--- src/rtl/if_fetch_stage_if.sv ---
// Instruction-memory bus between the fetch stage and the instruction memory.
// The fetch stage drives the address; the memory returns the word in the same cycle.
interface if_fetch_stage_if #(
    parameter int PC_W    = 8,
    parameter int INSTR_W = 16
);
    logic [PC_W-1:0]    imem_addr;
    logic [INSTR_W-1:0] imem_data;

    modport master (output imem_addr, input imem_data);
    modport slave  (input imem_addr, output imem_data);
endinterface

--- src/rtl/if_fetch_stage.sv ---
// Instruction-fetch stage: owns the PC, addresses instruction memory and
// registers the fetched word into the IF/ID pipeline register. Handles
// load-use stalls, EX branch redirects, flushes and a HALT opcode.
module if_fetch_stage #(
    parameter int                 PC_W        = 8,
    parameter int                 INSTR_W     = 16,
    parameter int                 PC_STEP     = 2,
    parameter logic [PC_W-1:0]    RESET_PC    = 8'h00,
    parameter logic [3:0]         HALT_OPCODE = 4'hF,
    parameter logic [INSTR_W-1:0] NOP_INSTR   = 16'h0000
) (
    input  logic               clk,
    input  logic               rst,
    input  logic               stall,
    input  logic               flush,
    input  logic               branch_taken,
    input  logic [PC_W-1:0]    branch_target,
    if_fetch_stage_if.master   imem,
    output logic [PC_W-1:0]    pc,
    output logic [INSTR_W-1:0] if_id_instr,
    output logic [PC_W-1:0]    if_id_pc_plus,
    output logic               if_id_valid,
    output logic               halted
);

    typedef enum logic [0:0] {
        ST_FETCH = 1'b0,
        ST_HALT  = 1'b1
    } state_t;

    state_t             state_r;
    logic [PC_W-1:0]    pc_r;
    logic [INSTR_W-1:0] instr_r;
    logic [PC_W-1:0]    pc_plus_r;
    logic               valid_r;
    logic               halted_r;

    logic [PC_W-1:0]    pc_next_seq_s;
    logic [PC_W-1:0]    target_s;
    logic               is_halt_s;

    // Sequential PC wraps modulo 2^PC_W; branch targets are forced to even addresses.
    assign pc_next_seq_s = pc_r + PC_W'(PC_STEP);
    assign target_s      = branch_target & {{(PC_W-1){1'b1}}, 1'b0};
    assign is_halt_s     = (imem.imem_data[INSTR_W-1 -: 4] == HALT_OPCODE);

    assign imem.imem_addr = pc_r;
    assign pc             = pc_r;
    assign if_id_instr    = instr_r;
    assign if_id_pc_plus  = pc_plus_r;
    assign if_id_valid    = valid_r;
    assign halted         = halted_r;

    // Fetch/halt state machine updating the PC and the IF/ID register each edge.
    always_ff @(posedge clk or negedge rst) begin
        if (!rst) begin
            state_r   <= ST_FETCH;
            halted_r  <= 1'b0;
            pc_r      <= RESET_PC;
            instr_r   <= NOP_INSTR;
            pc_plus_r <= {PC_W{1'b0}};
            valid_r   <= 1'b0;
        end else begin
            case (state_r)
                ST_FETCH: begin
                    if (branch_taken) begin
                        // Redirect wins over stall and flush.
                        pc_r      <= target_s;
                        instr_r   <= NOP_INSTR;
                        pc_plus_r <= {PC_W{1'b0}};
                        valid_r   <= 1'b0;
                    end else if (stall) begin
                        if (flush) begin
                            instr_r   <= NOP_INSTR;
                            pc_plus_r <= {PC_W{1'b0}};
                            valid_r   <= 1'b0;
                        end else begin
                            pc_r <= pc_r;
                        end
                    end else if (flush) begin
                        pc_r      <= pc_next_seq_s;
                        instr_r   <= NOP_INSTR;
                        pc_plus_r <= {PC_W{1'b0}};
                        valid_r   <= 1'b0;
                    end else begin
                        instr_r   <= imem.imem_data;
                        pc_plus_r <= pc_next_seq_s;
                        valid_r   <= 1'b1;
                        if (is_halt_s) begin
                            // HALT word goes to decode; PC parks on it.
                            state_r  <= ST_HALT;
                            halted_r <= 1'b1;
                        end else begin
                            pc_r <= pc_next_seq_s;
                        end
                    end
                end
                ST_HALT: begin
                    if (branch_taken) begin
                        // The halt was on the wrong path; resume at the target.
                        state_r   <= ST_FETCH;
                        halted_r  <= 1'b0;
                        pc_r      <= target_s;
                        instr_r   <= NOP_INSTR;
                        pc_plus_r <= {PC_W{1'b0}};
                        valid_r   <= 1'b0;
                    end else if (stall) begin
                        pc_r <= pc_r;
                    end else begin
                        instr_r   <= NOP_INSTR;
                        pc_plus_r <= {PC_W{1'b0}};
                        valid_r   <= 1'b0;
                    end
                end
                default: begin
                    state_r   <= ST_FETCH;
                    halted_r  <= 1'b0;
                    instr_r   <= NOP_INSTR;
                    pc_plus_r <= {PC_W{1'b0}};
                    valid_r   <= 1'b0;
                end
            endcase
        end
    end

endmodule

--- src/flat_wrapper.sv ---
// flat-port wrapper written by rule: the top's interface ports become plain ports
module if_fetch_stage_flat 
#(
    parameter int                 PC_W        = 8,
    parameter int                 INSTR_W     = 16,
    parameter int                 PC_STEP     = 2,
    parameter logic [PC_W-1:0]    RESET_PC    = 8'h00,
    parameter logic [3:0]         HALT_OPCODE = 4'hF,
    parameter logic [INSTR_W-1:0] NOP_INSTR   = 16'h0000
)
  (clk, rst, stall, flush, branch_taken, branch_target, pc, if_id_instr, if_id_pc_plus, if_id_valid, halted, imem_imem_addr, imem_imem_data);
  if_fetch_stage_if #(.PC_W(PC_W), .INSTR_W(INSTR_W)) imem_i ();
  input  logic clk;
  input  logic rst;
  input  logic stall;
  input  logic flush;
  input  logic branch_taken;
  input  logic [PC_W-1:0] branch_target;
  output logic [PC_W-1:0] pc;
  output logic [INSTR_W-1:0] if_id_instr;
  output logic [PC_W-1:0] if_id_pc_plus;
  output logic if_id_valid;
  output logic halted;
  output wire logic [$bits(imem_i.imem_addr)-1:0] imem_imem_addr;
  input wire logic [$bits(imem_i.imem_data)-1:0] imem_imem_data;
  assign imem_imem_addr = imem_i.imem_addr;
  assign imem_i.imem_data = imem_imem_data;
  if_fetch_stage #(.PC_W(PC_W), .INSTR_W(INSTR_W), .PC_STEP(PC_STEP), .RESET_PC(RESET_PC), .HALT_OPCODE(HALT_OPCODE), .NOP_INSTR(NOP_INSTR)) u_core (.clk(clk), .rst(rst), .stall(stall), .flush(flush), .branch_taken(branch_taken), .branch_target(branch_target), .imem(imem_i), .pc(pc), .if_id_instr(if_id_instr), .if_id_pc_plus(if_id_pc_plus), .if_id_valid(if_id_valid), .halted(halted));
endmodule
--- config.mk ---
export PLATFORM = asap7
export DESIGN_NAME = if_fetch_stage_flat
export DESIGN_NICKNAME = d
export VERILOG_FILES = /design/src/rtl/if_fetch_stage_if.sv /design/src/rtl/if_fetch_stage.sv /design/src/flat_wrapper.sv
export SDC_FILE = /design/constraint.sdc
export NUM_CORES = 1
export LEC_CHECK = 0
export BUFFER_PORTS_ARGS = -buffer_cell BUFx2_ASAP7_75t_R
export CORE_MARGIN = 1
export CORE_UTILIZATION = 40
export CORNER = WC
export DETAILED_ROUTE_END_ITERATION = 16
export GPL_TIMING_DRIVEN = 1
export MAX_ROUTING_LAYER = M5
export PLACE_DENSITY = 0.67
export SYNTH_ARGS = -nofsm -noshare
export SYNTH_HDL_FRONTEND = slang
export SYNTH_SLANG_ARGS = --single-unit
--- constraint.sdc ---
# times in ps, capacitances in fF
create_clock -name clk -period 757 [get_ports clk]
set_clock_uncertainty 10 [all_clocks]
set_input_delay 189.25 -clock clk [delete_from_list [all_inputs] [get_ports clk]]
set_output_delay 189.25 -clock clk [all_outputs]
set_load 2 [all_outputs]
--- asap7_excerpts/config.mk ---
# Some lines of asap7/config.mk
# A value set with ?= is a default, which the design's own settings replace.
export DONT_USE_CELLS          = *x1p*_ASAP7* *xp*_ASAP7*
export DONT_USE_CELLS          += SDF* ICG*
export IO_PLACER_H             ?= M4
export IO_PLACER_V             ?= M5
export MIN_ROUTING_LAYER       ?= M2
export MIN_CLK_ROUTING_LAYER   ?= M4
export MAX_ROUTING_LAYER       ?= M7
--- asap7_excerpts/tech.lef ---
# Some lines of asap7/lef/asap7_tech_1x_201209.lef
LAYER M1
  TYPE ROUTING ;
  DIRECTION VERTICAL ;
  PITCH 0.036 ;
  WIDTH 0.018 ;
END M1
LAYER M2
  TYPE ROUTING ;
  DIRECTION HORIZONTAL ;
  WIDTH 0.018 ;
  PITCH 0.045 0.036 ;
END M2
LAYER M3
  TYPE ROUTING ;
  DIRECTION VERTICAL ;
  PITCH 0.036 ;
  WIDTH 0.018 ;
END M3
LAYER M4
  TYPE ROUTING ;
  DIRECTION HORIZONTAL ;
  PITCH 0.048 ;
  WIDTH 0.024 ;
END M4
LAYER M5
  TYPE ROUTING ;
  DIRECTION VERTICAL ;
  PITCH 0.048 ;
  WIDTH 0.024 ;
END M5
LAYER M6
  TYPE ROUTING ;
  DIRECTION HORIZONTAL ;
  PITCH 0.064 ;
  WIDTH 0.032 ;
END M6
LAYER M7
  TYPE ROUTING ;
  DIRECTION VERTICAL ;
  PITCH 0.064 ;
  WIDTH 0.032 ;
  TYPE ROUTING ;
  DIRECTION VERTICAL ;
END M7
# Some lines of asap7/lef/asap7sc7p5t_28_R_1x_220121a.lef
SITE asap7sc7p5t
  CLASS CORE ;
  SIZE 0.054 BY 0.270 ;
END asap7sc7p5t
--- asap7_excerpts/setRC.tcl ---
# Some lines of asap7/setRC.tcl
# kohm/um and fF/um, for estimates until the routed wires are extracted.
set_layer_rc -layer M2 -resistance 4.62311E-02 -capacitance 1.84542E-01
set_layer_rc -layer M3 -resistance 3.63251E-02 -capacitance 1.53955E-01
set_layer_rc -layer M4 -resistance 2.03083E-02 -capacitance 1.89434E-01
set_layer_rc -layer M5 -resistance 1.93005E-02 -capacitance 1.71593E-01
set_layer_rc -layer M6 -resistance 1.18619E-02 -capacitance 1.76146E-01
set_layer_rc -layer M7 -resistance 1.25311E-02 -capacitance 1.47030E-01
set_wire_rc -signal -resistance 3.23151E-02 -capacitance 1.73323E-01
set_wire_rc -clock -resistance 5.13971E-02 -capacitance 1.44549E-01
--- asap7_excerpts/cells.lib ---
/* Excerpt of the cell library that the flow read, with its values unchanged. Cells: for some kinds
   of gate, the type with the most instances after synthesis of the first run. It also covers part
   of the worst setup path after synthesis of the first run. Delay tables are given for some arcs of
   that path, cut to the rows and columns near its slews and loads. Of an arc's conditions, only
   those that set its delay on the path are kept. All files have the units and conditions of the
   first. Other cells, attributes and tables are omitted. */
/* asap7/lib/NLDM/asap7sc7p5t_AO_RVT_SS_nldm_211120.lib.gz */
library (asap7sc7p5t_AO_RVT_SS_nldm_211120) {
  delay_model : table_lookup;
  capacitive_load_unit (1,ff);
  leakage_power_unit : "1pW";
  time_unit : "1ps";
  voltage_unit : "1V";
  input_threshold_pct_fall : 50;
  input_threshold_pct_rise : 50;
  nom_temperature : 100;
  nom_voltage : 0.63;
  output_threshold_pct_fall : 50;
  output_threshold_pct_rise : 50;
  slew_lower_threshold_pct_fall : 10;
  slew_lower_threshold_pct_rise : 10;
  slew_upper_threshold_pct_fall : 90;
  slew_upper_threshold_pct_rise : 90;
  operating_conditions (PVT_0P63V_100C) {
    process : 1;
    temperature : 100;
    voltage : 0.63;
  }
  lu_table_template (delay_template_7x7_x1) {
    variable_1 : input_net_transition;
    variable_2 : total_output_net_capacitance;
  }
  cell (AO22x1_ASAP7_75t_R) {
    area : 0.13122;
    pin (Y) {
      direction : output;
      function : "(A1 * A2) + (B1 * B2)";
      max_capacitance : 46.08;
      timing () {
        related_pin : "B1";
        timing_sense : positive_unate;
        timing_type : combinational;
        when : "(!A1 * A2 * B2)";
        cell_rise (delay_template_7x7_x1) {
          index_1 ("20, 40, 80");
          index_2 ("0.72, 1.44");
          values ( \
            "33.4205, 39.0667", \
            "38.2289, 43.9043", \
            "45.7891, 51.6421" \
          );
        }
      }
    }
    pin (A1) {
      direction : input;
      capacitance : 0.347415;
    }
    pin (A2) {
      direction : input;
      capacitance : 0.380679;
    }
    pin (B1) {
      direction : input;
      capacitance : 0.36981;
    }
    pin (B2) {
      direction : input;
      capacitance : 0.395381;
    }
  }
}
/* asap7/lib/NLDM/asap7sc7p5t_INVBUF_RVT_SS_nldm_220122.lib.gz */
library (asap7sc7p5t_INVBUF_RVT_SS_nldm_211120) {
  lu_table_template (delay_template_7x7_x1) {
    variable_1 : input_net_transition;
    variable_2 : total_output_net_capacitance;
  }
  cell (BUFx2_ASAP7_75t_R) {
    area : 0.0729;
    leakage_power () {
      value : 1885.9;
    }
    pin (Y) {
      direction : output;
      function : "A";
      max_capacitance : 92.16;
      timing () {
        related_pin : "A";
        timing_sense : positive_unate;
        timing_type : combinational;
        cell_rise (delay_template_7x7_x1) {
          index_1 ("20, 40, 80, 160");
          index_2 ("1.44, 2.88, 5.76, 11.52");
          values ( \
            "29.897, 35.1704, 44.8399, 63.53", \
            "36.702, 41.9959, 51.6744, 70.2806", \
            "46.8935, 52.3365, 62.1418, 80.8792", \
            "60.9308, 66.7068, 76.5867, 95.437" \
          );
        }
      }
    }
    pin (A) {
      direction : input;
      capacitance : 0.5065;
    }
  }
  cell (INVx1_ASAP7_75t_R) {
    area : 0.04374;
    leakage_power () {
      value : 707.158;
    }
    pin (Y) {
      direction : output;
      function : "!A";
      max_capacitance : 46.08;
      timing () {
        related_pin : "A";
        timing_sense : negative_unate;
        timing_type : combinational;
        cell_rise (delay_template_7x7_x1) {
          index_1 ("5, 10");
          index_2 ("2.88, 5.76");
          values ( \
            "23.8787, 42.3144", \
            "25.6911, 44.1006" \
          );
        }
      }
    }
    pin (A) {
      direction : input;
      capacitance : 0.578766;
    }
  }
}
/* asap7/lib/NLDM/asap7sc7p5t_SEQ_RVT_SS_nldm_220123.lib */
library (asap7sc7p5t_SEQ_RVT_SS_nldm_220123) {
  cell (DFFASRHQNx1_ASAP7_75t_R) {
    area : 0.37908;
    leakage_power () {
      value : 4004.39;
    }
    pin (QN) {
      direction : output;
      function : "IQN";
      max_capacitance : 46.08;
    }
    pin (CLK) {
      direction : input;
      capacitance : 0.433982;
    }
    pin (D) {
      direction : input;
      capacitance : 0.527811;
    }
    pin (RESETN) {
      direction : input;
      capacitance : 0.704025;
    }
    pin (SETN) {
      direction : input;
      capacitance : 1.02641;
    }
    ff (IQN,IQNN) {
      clear : "!SETN";
      clocked_on : "CLK";
      next_state : "!D";
      preset : "!RESETN";
    }
  }
}
/* asap7/lib/NLDM/asap7sc7p5t_SIMPLE_RVT_SS_nldm_211120.lib.gz */
library (asap7sc7p5t_SIMPLE_RVT_SS_nldm_211120) {
  lu_table_template (delay_template_7x7_x1) {
    variable_1 : input_net_transition;
    variable_2 : total_output_net_capacitance;
  }
  cell (AND4x1_ASAP7_75t_R) {
    area : 0.10206;
    pin (Y) {
      direction : output;
      function : "(A * B * C * D)";
      max_capacitance : 46.08;
      timing () {
        related_pin : "C";
        timing_sense : positive_unate;
        timing_type : combinational;
        cell_rise (delay_template_7x7_x1) {
          index_1 ("10, 20, 40, 80");
          index_2 ("0.72, 1.44, 2.88");
          values ( \
            "43.8731, 50.4085, 61.403", \
            "45.9436, 52.4657, 63.4462", \
            "49.8562, 56.3401, 67.2773", \
            "56.5809, 63.245, 74.4758" \
          );
        }
      }
    }
    pin (A) {
      direction : input;
      capacitance : 0.553061;
    }
    pin (B) {
      direction : input;
      capacitance : 0.510941;
    }
    pin (C) {
      direction : input;
      capacitance : 0.507309;
    }
    pin (D) {
      direction : input;
      capacitance : 0.526481;
    }
  }
}
Use of the excerpt's cells after synthesis of the first run
{ "synth_cell_usage": {"columns": ["lib_cell", "n", "area_um2"], "rows": [
  ["INVx1", 37, 1.618],
  ["DFFASRHQNx1", 33, 12.510],
  ["BUFx2", 24, 1.750],
  ["AO22x1", 20, 2.624],
  ["AND4x1", 4, 0.408],
  ["types not in the excerpt (22)", 56, 5.730],
  ["all cells", 174, 24.640]
]} }

Worst setup path after synthesis of the first run, arc by arc
No wires, ideal clock.
{ "synth_launch": {"kind": "input-to-reg", "input_arrival_ps": 189.2} }
{ "synth_arcs": {"columns": ["lib_cell", "pins", "edge_in_out", "in_slew_ps", "fanout", "load_cap_fF", "arc_delay_ps", "t_out_ps"], "rows": [
  ["INVx1", "A to Y", "fall to rise", 0.0, 7, 3.92, 28.7, 218.0],
  ["BUFx2", "A to Y", "rise to rise", 59.0, 10, 4.14, 51.2, 269.2],
  ["AND4x1", "C to Y", "rise to rise", 36.2, 6, 2.87, 66.5, 335.6],
  ["BUFx2", "A to Y", "rise to rise", 52.7, 10, 3.85, 48.6, 384.2],
  ["AO22x1", "B1 to Y", "rise to rise", 34.0, 1, 0.53, 35.3, 419.5]
]} }
{ "synth_path_end": {"arrival_time_ps": 419.5, "required_time_ps": 711.7, "path_slack_ps": 292.2} }

==> results of run 1 <==
[logic make-up after synthesis]
| kind of cell | count (synthesis) | share of synthesized area, % |
|---|---|---|
| AND/OR/NAND/NOR | 29 | 10.9 |
| AO/OA/AOI/OAI | 43 | 21.0 |
| other | 2 | 0.355 |
| flip-flops | 33 | 50.8 |
| buffers and inverters | 64 | 15.0 |
| XOR/XNOR | 3 | 1.95 |
[synthesized netlist by cell type]
master | count | share of area (%)
AOI211x1 | 1 | 0.71
BUFx6f | 1 | 0.59
OR3x1 | 4 | 1.4
OR2x2 | 5 | 1.8
OR5x1 | 2 | 0.95
XOR2x2 | 1 | 0.65
OA211x2 | 1 | 0.47
AND5x1 | 1 | 0.47
NOR2x1 | 2 | 0.71
DFFASRHQNx1 | 33 | 51
OR4x1 | 1 | 0.41
TIEHIx1 | 1 | 0.18
AO32x1 | 12 | 5.7
AND2x2 | 1 | 0.36
AO22x1 | 20 | 11
BUFx3 | 2 | 0.71
TIELOx1 | 1 | 0.18
NAND2x1 | 6 | 2.1
AO21x1 | 6 | 2.1
XNOR2x2 | 2 | 1.3
OAI21x1 | 1 | 0.47
AND3x1 | 3 | 1.1
OA21x2 | 1 | 0.41
BUFx2 | 24 | 7.1
INVx1 | 37 | 6.6
AOI21x1 | 1 | 0.47
AND4x1 | 4 | 1.7
[routing by layer]
metal	wire length [um]	share of wire [%]	vias to the layer above	global-route usage, %
M7	0	0	-	-
M6	0	0	0	-
M5	32	6.2	0	2.82
M4	42	8.1	45	2.37
M3	233	45	132	12.7
M2	211	41	978	15.2
M1	-	-	694	-
[where the power goes]
part | total (W) | internal, W | switching, W
clock | 0.0000280 | 0.0000149 | 0.0000131
sequential | 0.0000317 | 0.0000293 | 0.00000237
combinational | 0.0000208 | 0.00000955 | 0.0000111
total | 0.0000805 | 0.0000537 | 0.0000265
[area by class of cell]
cell class | instances | share of cell area [%]
clock buffer | 8 | 2.70
timing repair buffer | 66 | 15.3
sequential | 33 | 39.9
multi-input combinational | 75 | 26.7
tap | 56 | 5.21
tie | 36 | 5.02
inverter | 37 | 5.16
[sequential cells by signal (all words and copies together) (netlist names)]
| register | cells |
|---|---|
| u_core.if_id_instr | 16 |
| u_core.if_id_pc_plus | 7 |
| u_core.imem.imem_addr | 7 |
| u_core.halted | 1 |
| u_core.if_id_valid | 1 |
| u_core.state_r | 1 |
[worst max-delay path, stage by stage, from the launching register on]
cell	delay (ps)
DFFASRHQNx1	142
INVx1	52
BUFx2	46
[cells in the final DEF (no fill, tap or decap), types with 4 or more instances in the layout]
cell / instances
NAND2x1: 6
AND4x1: 4
AO32x1: 12
BUFx2: 72
OR2x2: 5
TIEHIx1: 33
AO21x1: 6
INVx1: 37
DFFASRHQNx1: 33
OR3x1: 4
AO22x1: 20
[through the flow]
| stage | cells | hold slack [ps] |
|---|---|---|
| after global placement | 303 | 89.2 |
| after floorplan | 208 | 86.7 |
| final | 311 | 88.4 |
| after global routing | 311 | 92.1 |
| after CTS | 311 | 88.9 |
| after detailed placement | 303 | 89.9 |
[worst max-delay path by stage]
stage                                    endpoint  slack (ps)  cells after the start                startpoint
after global routing            imem_imem_addr[1]         231                      2  u_core.imem.imem_addr[1]
after detailed placement  u_core.if_id_pc_plus[3]         181                      4              branch_taken
after CTS                       imem_imem_addr[1]         241                      2  u_core.imem.imem_addr[1]
final                           imem_imem_addr[1]         244                      2  u_core.imem.imem_addr[1]
after floorplan            u_core.if_id_instr[10]         292                      5              branch_taken
after global placement    u_core.if_id_pc_plus[3]         182                      4              branch_taken
==> out/qor.yml, run 1 <==
detailed_routing:
  first_iter_violations: 33
  dr.pass1.iters: 3
  wl_per_cell_um: 1.67
  avgViaCountPerCell: 5.95
  drc: 0
  route.vias.total: 1849
  wl_um: 519
  antenna_left: 0
placed_design:
  placed_cell_area_sq_um: 30.5
  post-dp-hpwl_um: 378
  gp_congestion: 0.522
  place_ws_ps: 181
  io_buffers: 66
finish:
  nets: 283
  layout-drive-gt1-share_pct: 33.3
  fin_util_pct: 53.3
  antennaDiodeCount: 0
  postLayoutCellArea_sq_um: 31.3
  syn_to_final_growth_pct: 27.2
  seq_area_sq_um: 12.5
  fillCellCount: 328
  multi_input_area_sq_um: 8.35
floorplanning:
  num_rows: 28
  initial_utilization_pct: 41.9
  die_area_sq_um: 97.0
  die_y_um: 9.85
  die_w_um: 9.85
  pin_count: 71
  coreArea_sq_um: 58.8
global_route:
  grt_usage_pct: 8.77
  grt-ovfl-total: 0
  grt_pass1_wl_um: 843
  grt_pass1_vias: 1761
  grt_max_degree: 34
sta:
  setup_viol: 0
  setup_slack_ps: 244
  layout_worst_path_cycle_share_pct: 67.7
  max_slew_margin_pct: 28.1
  rsz0062_at_grt: "no"
  final_max_slew_viol_count: 0
  fmax_mhz: 1950
  tns_ps: 0
  finalCriticalPeriod_ps: 513
  tightestPinTransition_ps: 230
  hold_viol_final: 0
clock_tree:
  post_cts.repair.setup_buffers: 0
  hold_buffers: 0
  cts_sinks: 33
  clock_latency_ps: 73
  clockBufferDepth: 2
  htreeDepth: 2
  cts_root_buf: "BUFx2"
  cts_tree: "built"
  postCtsResizedCells: 0
  clk_pin_slew_ps: 49
  cts_buffers: 5
synthesis:
  yosys_warnings: 1
  synth_cell_types: 27
  ys_seq_area_share_pct: 50.8
  ys_ff_latch: 33
  syn_inst: 174
  avgSynthCellArea_sq_um: 0.142
  syn_area_sq_um: 24.6
pwr:
  powerDensity_nw_per_um2: 2570
  p_leak_nw: 278
  p_total_w: 0.0000805
  irDropWorstVdd_v: 0.000955
critical_path:
  cp.required_ps: 558
  cp-end-kind: "output port"
  r2r-start: "u_core.state_r"
  rrSetupSlack_ps: 332
  crit_type: "register to output port"
  critPathMaxFanout: 8
  reg2regPathDepth: 2
  cp-start-kind: "register"
  r2r-end: "u_core.if_id_pc_plus[6]"
  cp.arrival_ps: 313
status:
  status: "finished, final reports clean"
min_path:
  hold_path_depth: 2
  hold_class: "register to register"
  min_to: "u_core.if_id_pc_plus[5]"
  min_from: "u_core.if_id_pc_plus[5]"
flow_run:
  maxCapViolCount: 0
Power figures use the tool's default switching activity.
==> inputs of run 2 (changes only) <==
Settings changed: PLACE_DENSITY 0.67 to 0.7.
Clock period 757 ps to 445 ps, I/O delays scaled along.
==> out/qor.yml, run 2 (synthesis results as in run 1) <==
status:
  status: "finished, final reports clean"
sta:
  tns_ps: 0  # unchanged
  rsz0062_at_grt: "no"
  setup_viol: 0  # unchanged
  max_slew_margin_pct: 29.7  # +1.6 points
  fmax_mhz: 2330
  setup_slack_ps: 16.3  # -228 ps
  hold_viol_final: 0  # unchanged
  tightestPinTransition_ps: 225  # -5.18 ps
  layout_worst_path_cycle_share_pct: 96.3
  final_max_slew_viol_count: 0  # unchanged
  finalCriticalPeriod_ps: 429
finish:
  final_cell_mix: "BUFx2 (78), INVx1 (37), DFFASRHQNx1 (33), TIEHIx1 (33), AO22x1 (20)"
  seq_area_sq_um: 12.5  # unchanged
  nets: 290  # +2.5%
  fin_util_pct: 53.9  # +0.62 points
  layout-drive-gt1-share_pct: 35.1  # +1.8 points
  syn_to_final_growth_pct: 28.7
  layout_commonest_cell: "BUFx2"
  antennaDiodeCount: 0  # unchanged
  multi_input_area_sq_um: 8.35  # unchanged
  fillCellCount: 347  # +5.8%
  largest_reg_flops: 16  # unchanged
critical_path:
  cp-start-kind: "register"
  critPathMaxFanout: 6  # -2
  timing.critical_path.buf_inv: 3  # +1
  cp.required_ps: 324  # -234 ps
  startpoint: "u_core.imem.imem_addr[1]"
  crit_top_cell: "BUFx2"
  crit_type: "register to output port"
  timing.critical_path.slowest_stage_cell: "DFFASRHQNx1"
  reg2regPathDepth: 5  # +3
  cp-endpoint: "pc[1]"
  rrSetupSlack_ps: 58  # -275 ps
  path_delay_family: "buffers and inverters"
  cp.arrival_ps: 307  # -6 ps
  crit_cells: 3  # +1
  r2r-start: "u_core.imem.imem_addr[1]"
  r2r-end: "u_core.if_id_pc_plus[7]"
  slowest_delay_ps: 104  # -37 ps
  cp_cell_sequence: "BUFx2, INVx1, BUFx2"
  cp-end-kind: "output port"
clock_tree:
  clk_pin_slew_ps: 46  # -3 ps
  clock_latency_ps: 74  # about the same
  cts_root_buf: "BUFx2"
  cts_tree: "built"
  htreeDepth: 2  # unchanged
  hold_buffers: 0  # unchanged
  clockBufferDepth: 2  # unchanged
  cts_buffers: 5  # unchanged
  postCtsResizedCells: 0  # unchanged
  cts_sinks: 33  # unchanged
floorplanning:
  num_rows: 28  # unchanged
  pin_count: 71  # unchanged
  initial_utilization_pct: 41.9  # unchanged
  die_area_sq_um: 97.0  # unchanged
  coreArea_sq_um: 58.8  # unchanged
  die_y_um: 9.85  # unchanged
  die_w_um: 9.85  # unchanged
detailed_routing:
  top_layer_used: "M5"
  wl_per_cell_um: 1.63  # -2.4%
  wl_m2_um: 216  # +2.4%
  drc: 0  # unchanged
  antenna_left: 0  # unchanged
  dr.pass1.iters: 3  # unchanged
  wl_um: 518  # -0.19%
  avgViaCountPerCell: 5.82  # -2.0%
  routed-wl-m3_um: 225  # -3.4%
  wl_m4_um: 45  # +7.1%
  route.vias.total: 1852  # +0.16%
  first_iter_violations: 22  # -33%
pwr:
  p_total_w: 0.000130  # +61%
  irDropWorstVdd_v: 0.00115  # +21%
  p_leak_nw: 283  # +1.7%
  powerDensity_nw_per_um2: 4090  # +59%
placed_design:
  gp_congestion: 0.548  # +5.0%
  post-dp-hpwl_um: 391  # +3.4%
  place_ws_ps: 32.4  # -149 ps
  io_buffers: 66  # unchanged
global_route:
  grt-ovfl-total: 0  # unchanged
  grt_pass1_wl_um: 828  # -1.8%
  grt_max_degree: 34  # unchanged
  grt_usage_pct: 8.57  # -0.20 points
  grt_pass1_vias: 1802  # +2.3%
min_path:
  hold_class: "primary input to register"
flow_run:
  maxCapViolCount: 0  # unchanged
run 2: changes by cell type in the layout (fill, tap and decap cells not counted):
cell	delta
BUFx10	-2
BUFx2	+6
BUFx3	+1
BUFx8	+1
INVx3	+1
run 2: how the worst min path moves through the flow:
stage	from	end	slack, ps	depth (start not counted)
2_1_floorplan	rst	u_core.halted	73	0
3_3_place_gp	u_core.if_id_pc_plus[6]	u_core.if_id_pc_plus[6]	89	2
3_5_place_dp	u_core.if_id_pc_plus[3]	u_core.if_id_pc_plus[3]	91	2
4_1_cts	branch_taken	u_core.state_r	38	2
5_1_grt	branch_taken	u_core.state_r	35	2
6_report	branch_taken	u_core.state_r	41	2
run 2: what timing repair did:
item / in CTS / in global routing
setup buffers: 0 / 1
hold endpoints to repair: 0 / 0
setup endpoints to repair: 0 / 2
run 2: power breakdown:
part / switching (W) / internal, W / leakage, nW
Clock: 0.0000220 / 0.0000173 / 10.0
Sequential: 0.00000253 / 0.0000498 / 66.0
Combinational: 0.0000206 / 0.0000173 / 207
Total: 0.0000451 / 0.0000844 / 283
run 2: layout make-up:
type                    instances  area share [%]
tie cells                      36            4.97
repair buffers                 73            16.8
flip-flops and latches         33            39.4
well taps                      56            5.15
clock buffers                   7            1.93
multi-input cells              75            26.3
clock inverters                 1           0.230
inverters                      37            5.10
run 2: per-stage QoR:
| stage | area, sq um | hold WS [ps] | instances |
|---|---|---|---|
| 2_1_floorplan | 26.1 | 73.0 | 208 |
| 3_3_place_gp | 31.0 | 89.4 | 309 |
| 3_5_place_dp | 31.0 | 90.8 | 309 |
| 4_1_cts | 31.6 | 37.7 | 317 |
| 5_1_grt | 31.7 | 35.4 | 318 |
| 6_report | 31.7 | 41.1 | 318 |
run 2: metal layers:
layer | GRT usage (%) | up-vias
M1 | - | 708
M2 | 15.4 | 984
M3 | 11.6 | 129
M4 | 2.58 | 31
M5 | 2.99 | 0
M6 | - | 0
M7 | - | -
==> inputs of run 3 (changes only) <==
Settings changed: CELL_PAD_IN_SITES_DETAIL_PLACEMENT from default to 2, CELL_PAD_IN_SITES_GLOBAL_PLACEMENT from default to 2, CORE_UTILIZATION 40 to 28, PLACE_DENSITY 0.7 to default, PLACE_DENSITY_LB_ADDON from default to 0.1.
==> out/qor.yml, run 3 (synthesis results as in run 1) <==
critical_path:
  crit_type: "register to output port"
  cp-start-kind: "register"
  critPathMaxFanout: 5  # -1
  crit_top_cell: "BUFx2"
  cp_cell_sequence: "BUFx2, INVx1, BUFx2"
  cp-end-kind: "output port"
  cp.arrival_ps: 301  # -7 ps
  cp.required_ps: 324  # about the same
  timing.critical_path.slowest_stage_cell: "DFFASRHQNx1"
  slowest_delay_ps: 109  # +4 ps
floorplanning:
  die_w_um: 11.4  # +16%
  coreArea_sq_um: 85.8  # +46%
  die_area_sq_um: 130  # +34%
  pin_count: 71  # unchanged
  die_y_um: 11.4  # +16%
  initial_utilization_pct: 28.7  # -13 points
  num_rows: 34  # +21%
sta:
  tns_ps: 0  # unchanged
  setup_viol: 0  # unchanged
  finalCriticalPeriod_ps: 422  # -6.85 ps
  tightestPinTransition_ps: 228  # +3.30 ps
  max_slew_margin_pct: 28.7  # -1.0 points
  hold_ws_ps: 35.5  # -5.63 ps
  fmax_mhz: 2370  # +1.6%
  layout_worst_path_cycle_share_pct: 94.8  # -1.5 points
  final_max_slew_viol_count: 0  # unchanged
  hold_viol_final: 0  # unchanged
  rsz0062_at_grt: "no"
flow_run:
  maxCapViolCount: 0  # unchanged
min_path:
  hold_class: "primary input to register"
clock_tree:
  cts_tree: "built"
  clk_pin_slew_ps: 52  # +6 ps
  cts_root_buf: "BUFx2"
  clock_latency_ps: 76  # +3 ps
  htreeDepth: 2  # unchanged
  cts_sinks: 33  # unchanged
  cts_buffers: 5  # unchanged
  clockBufferDepth: 2  # unchanged
  hold_buffers: 0  # unchanged
pwr:
  powerDensity_nw_per_um2: 4330  # +5.8%
  p_leak_nw: 289  # +1.9%
  irDropWorstVdd_v: 0.00112  # -2.8%
  p_total_w: 0.000140  # +7.7%
detailed_routing:
  wl_um: 597  # +15%
  antenna_left: 0  # unchanged
  route.vias.total: 1904  # +2.8%
  avgViaCountPerCell: 5.77  # -0.93%
  drc: 0  # unchanged
  wl_m2_um: 257  # +19%
  top_layer_used: "M5"
  routed-wl-m3_um: 257  # +14%
  wl_per_cell_um: 1.81  # +11%
  first_iter_violations: 41  # +86%
  wl_m4_um: 48  # +6.7%
  dr.pass1.iters: 4  # +1
finish:
  nets: 290  # unchanged
  layout_commonest_cell: "BUFx2"
  antennaDiodeCount: 0  # unchanged
  postLayoutCellArea_sq_um: 32.3  # +1.7%
  final_cell_mix: "BUFx2 (76), INVx1 (36), DFFASRHQNx1 (33), TIEHIx1 (33), AO22x1 (20)"
  syn_to_final_growth_pct: 30.9
  largest_reg_flops: 16  # unchanged
  layout-drive-gt1-share_pct: 35.5  # +0.38 points
global_route:
  grt_pass1_vias: 1857  # +3.1%
  grt-ovfl-total: 0  # unchanged
  grt_usage_pct: 7.53  # -1.0 points
  grt_max_degree: 34  # unchanged
  grt_pass1_wl_um: 927  # +12%
placed_design:
  post-dp-hpwl_um: 447  # +14%
  placed_cell_area_sq_um: 31.3  # +1.2%
  io_buffers: 66  # unchanged
  gp_congestion: 0.511  # -6.8%
status:
  status: "finished, final reports clean"
[run 3: cell count changes in the layout (fill, tap and decap cells not counted)]
cell | previous run | this run
BUFx2 | 78 | 76
INVx1 | 37 | 36
BUFx8 | 1 | 0
BUFx10 | 0 | 2
INVx3 | 1 | 0
INVx2 | 0 | 1
BUFx3 | 1 | 2
INVx4 | 0 | 1
[run 3: what timing repair did]
| item | 4_1_cts | 5_1_grt |
|---|---|---|
| endpoints found under the setup margin | 2 | 2 |
| setup buffers | 1 | 0 |
| gates resized for setup | 0 | 1 |
[run 3: final cells by class]
cell class                 count  area, sq um
inverter                      37         1.63
timing repair buffer          73         5.35
clock inverter                 1       0.0875
sequential                    33         12.5
fill                         550         53.5
tie                           36         1.57
clock buffer                   7        0.773
tap                           68         1.98
multi-input combinational     75         8.35
[run 3: critical path: cells and delay by family (launching register included)]
family | cells | cell delay [ps]
buffers and inverters | 3 | 115
flip-flops | 1 | 109
[run 3: worst paths after layout]
path	startpoint	endpoint	slack [ps]	cells past startpoint
hold reg to reg	u_core.halted	u_core.halted	88	2
setup / recovery	u_core.imem.imem_addr[2]	imem_imem_addr[2]	23	3
setup reg to reg	u_core.imem.imem_addr[1]	u_core.if_id_pc_plus[7]	56	5
max in group asynchronous	rst	u_core.if_id_instr[3]	307	1
hold / removal	branch_taken	u_core.state_r	35	2
min in group asynchronous	rst	u_core.imem.imem_addr[7]	57	1
[run 3: where the power goes]
| group | switching (W) | internal, W |
|---|---|---|
| sequential | 0.00000249 | 0.0000498 |
| combinational | 0.0000210 | 0.0000174 |
| clock | 0.0000241 | 0.0000246 |
[run 3: metal layers]
| layer | vias to the layer above | GRT usage [%] |
|---|---|---|
| M7 | - | - |
| M5 | 0 | 2.19 |
| M6 | 0 | - |
| M1 | 708 | - |
| M4 | 36 | 2.14 |
| M3 | 103 | 10.5 |
| M2 | 1057 | 13.7 |
[run 3: per-stage QoR]
stage               utilization (%)  setup WS (ps)  cells
finish                         37.6           23.2    330
global route                   37.6           7.27    330
CTS                            37.6           9.06    330
detailed placement             36.5           37.1    321
global placement               36.5           38.1    321
floorplan                         -           54.5    208
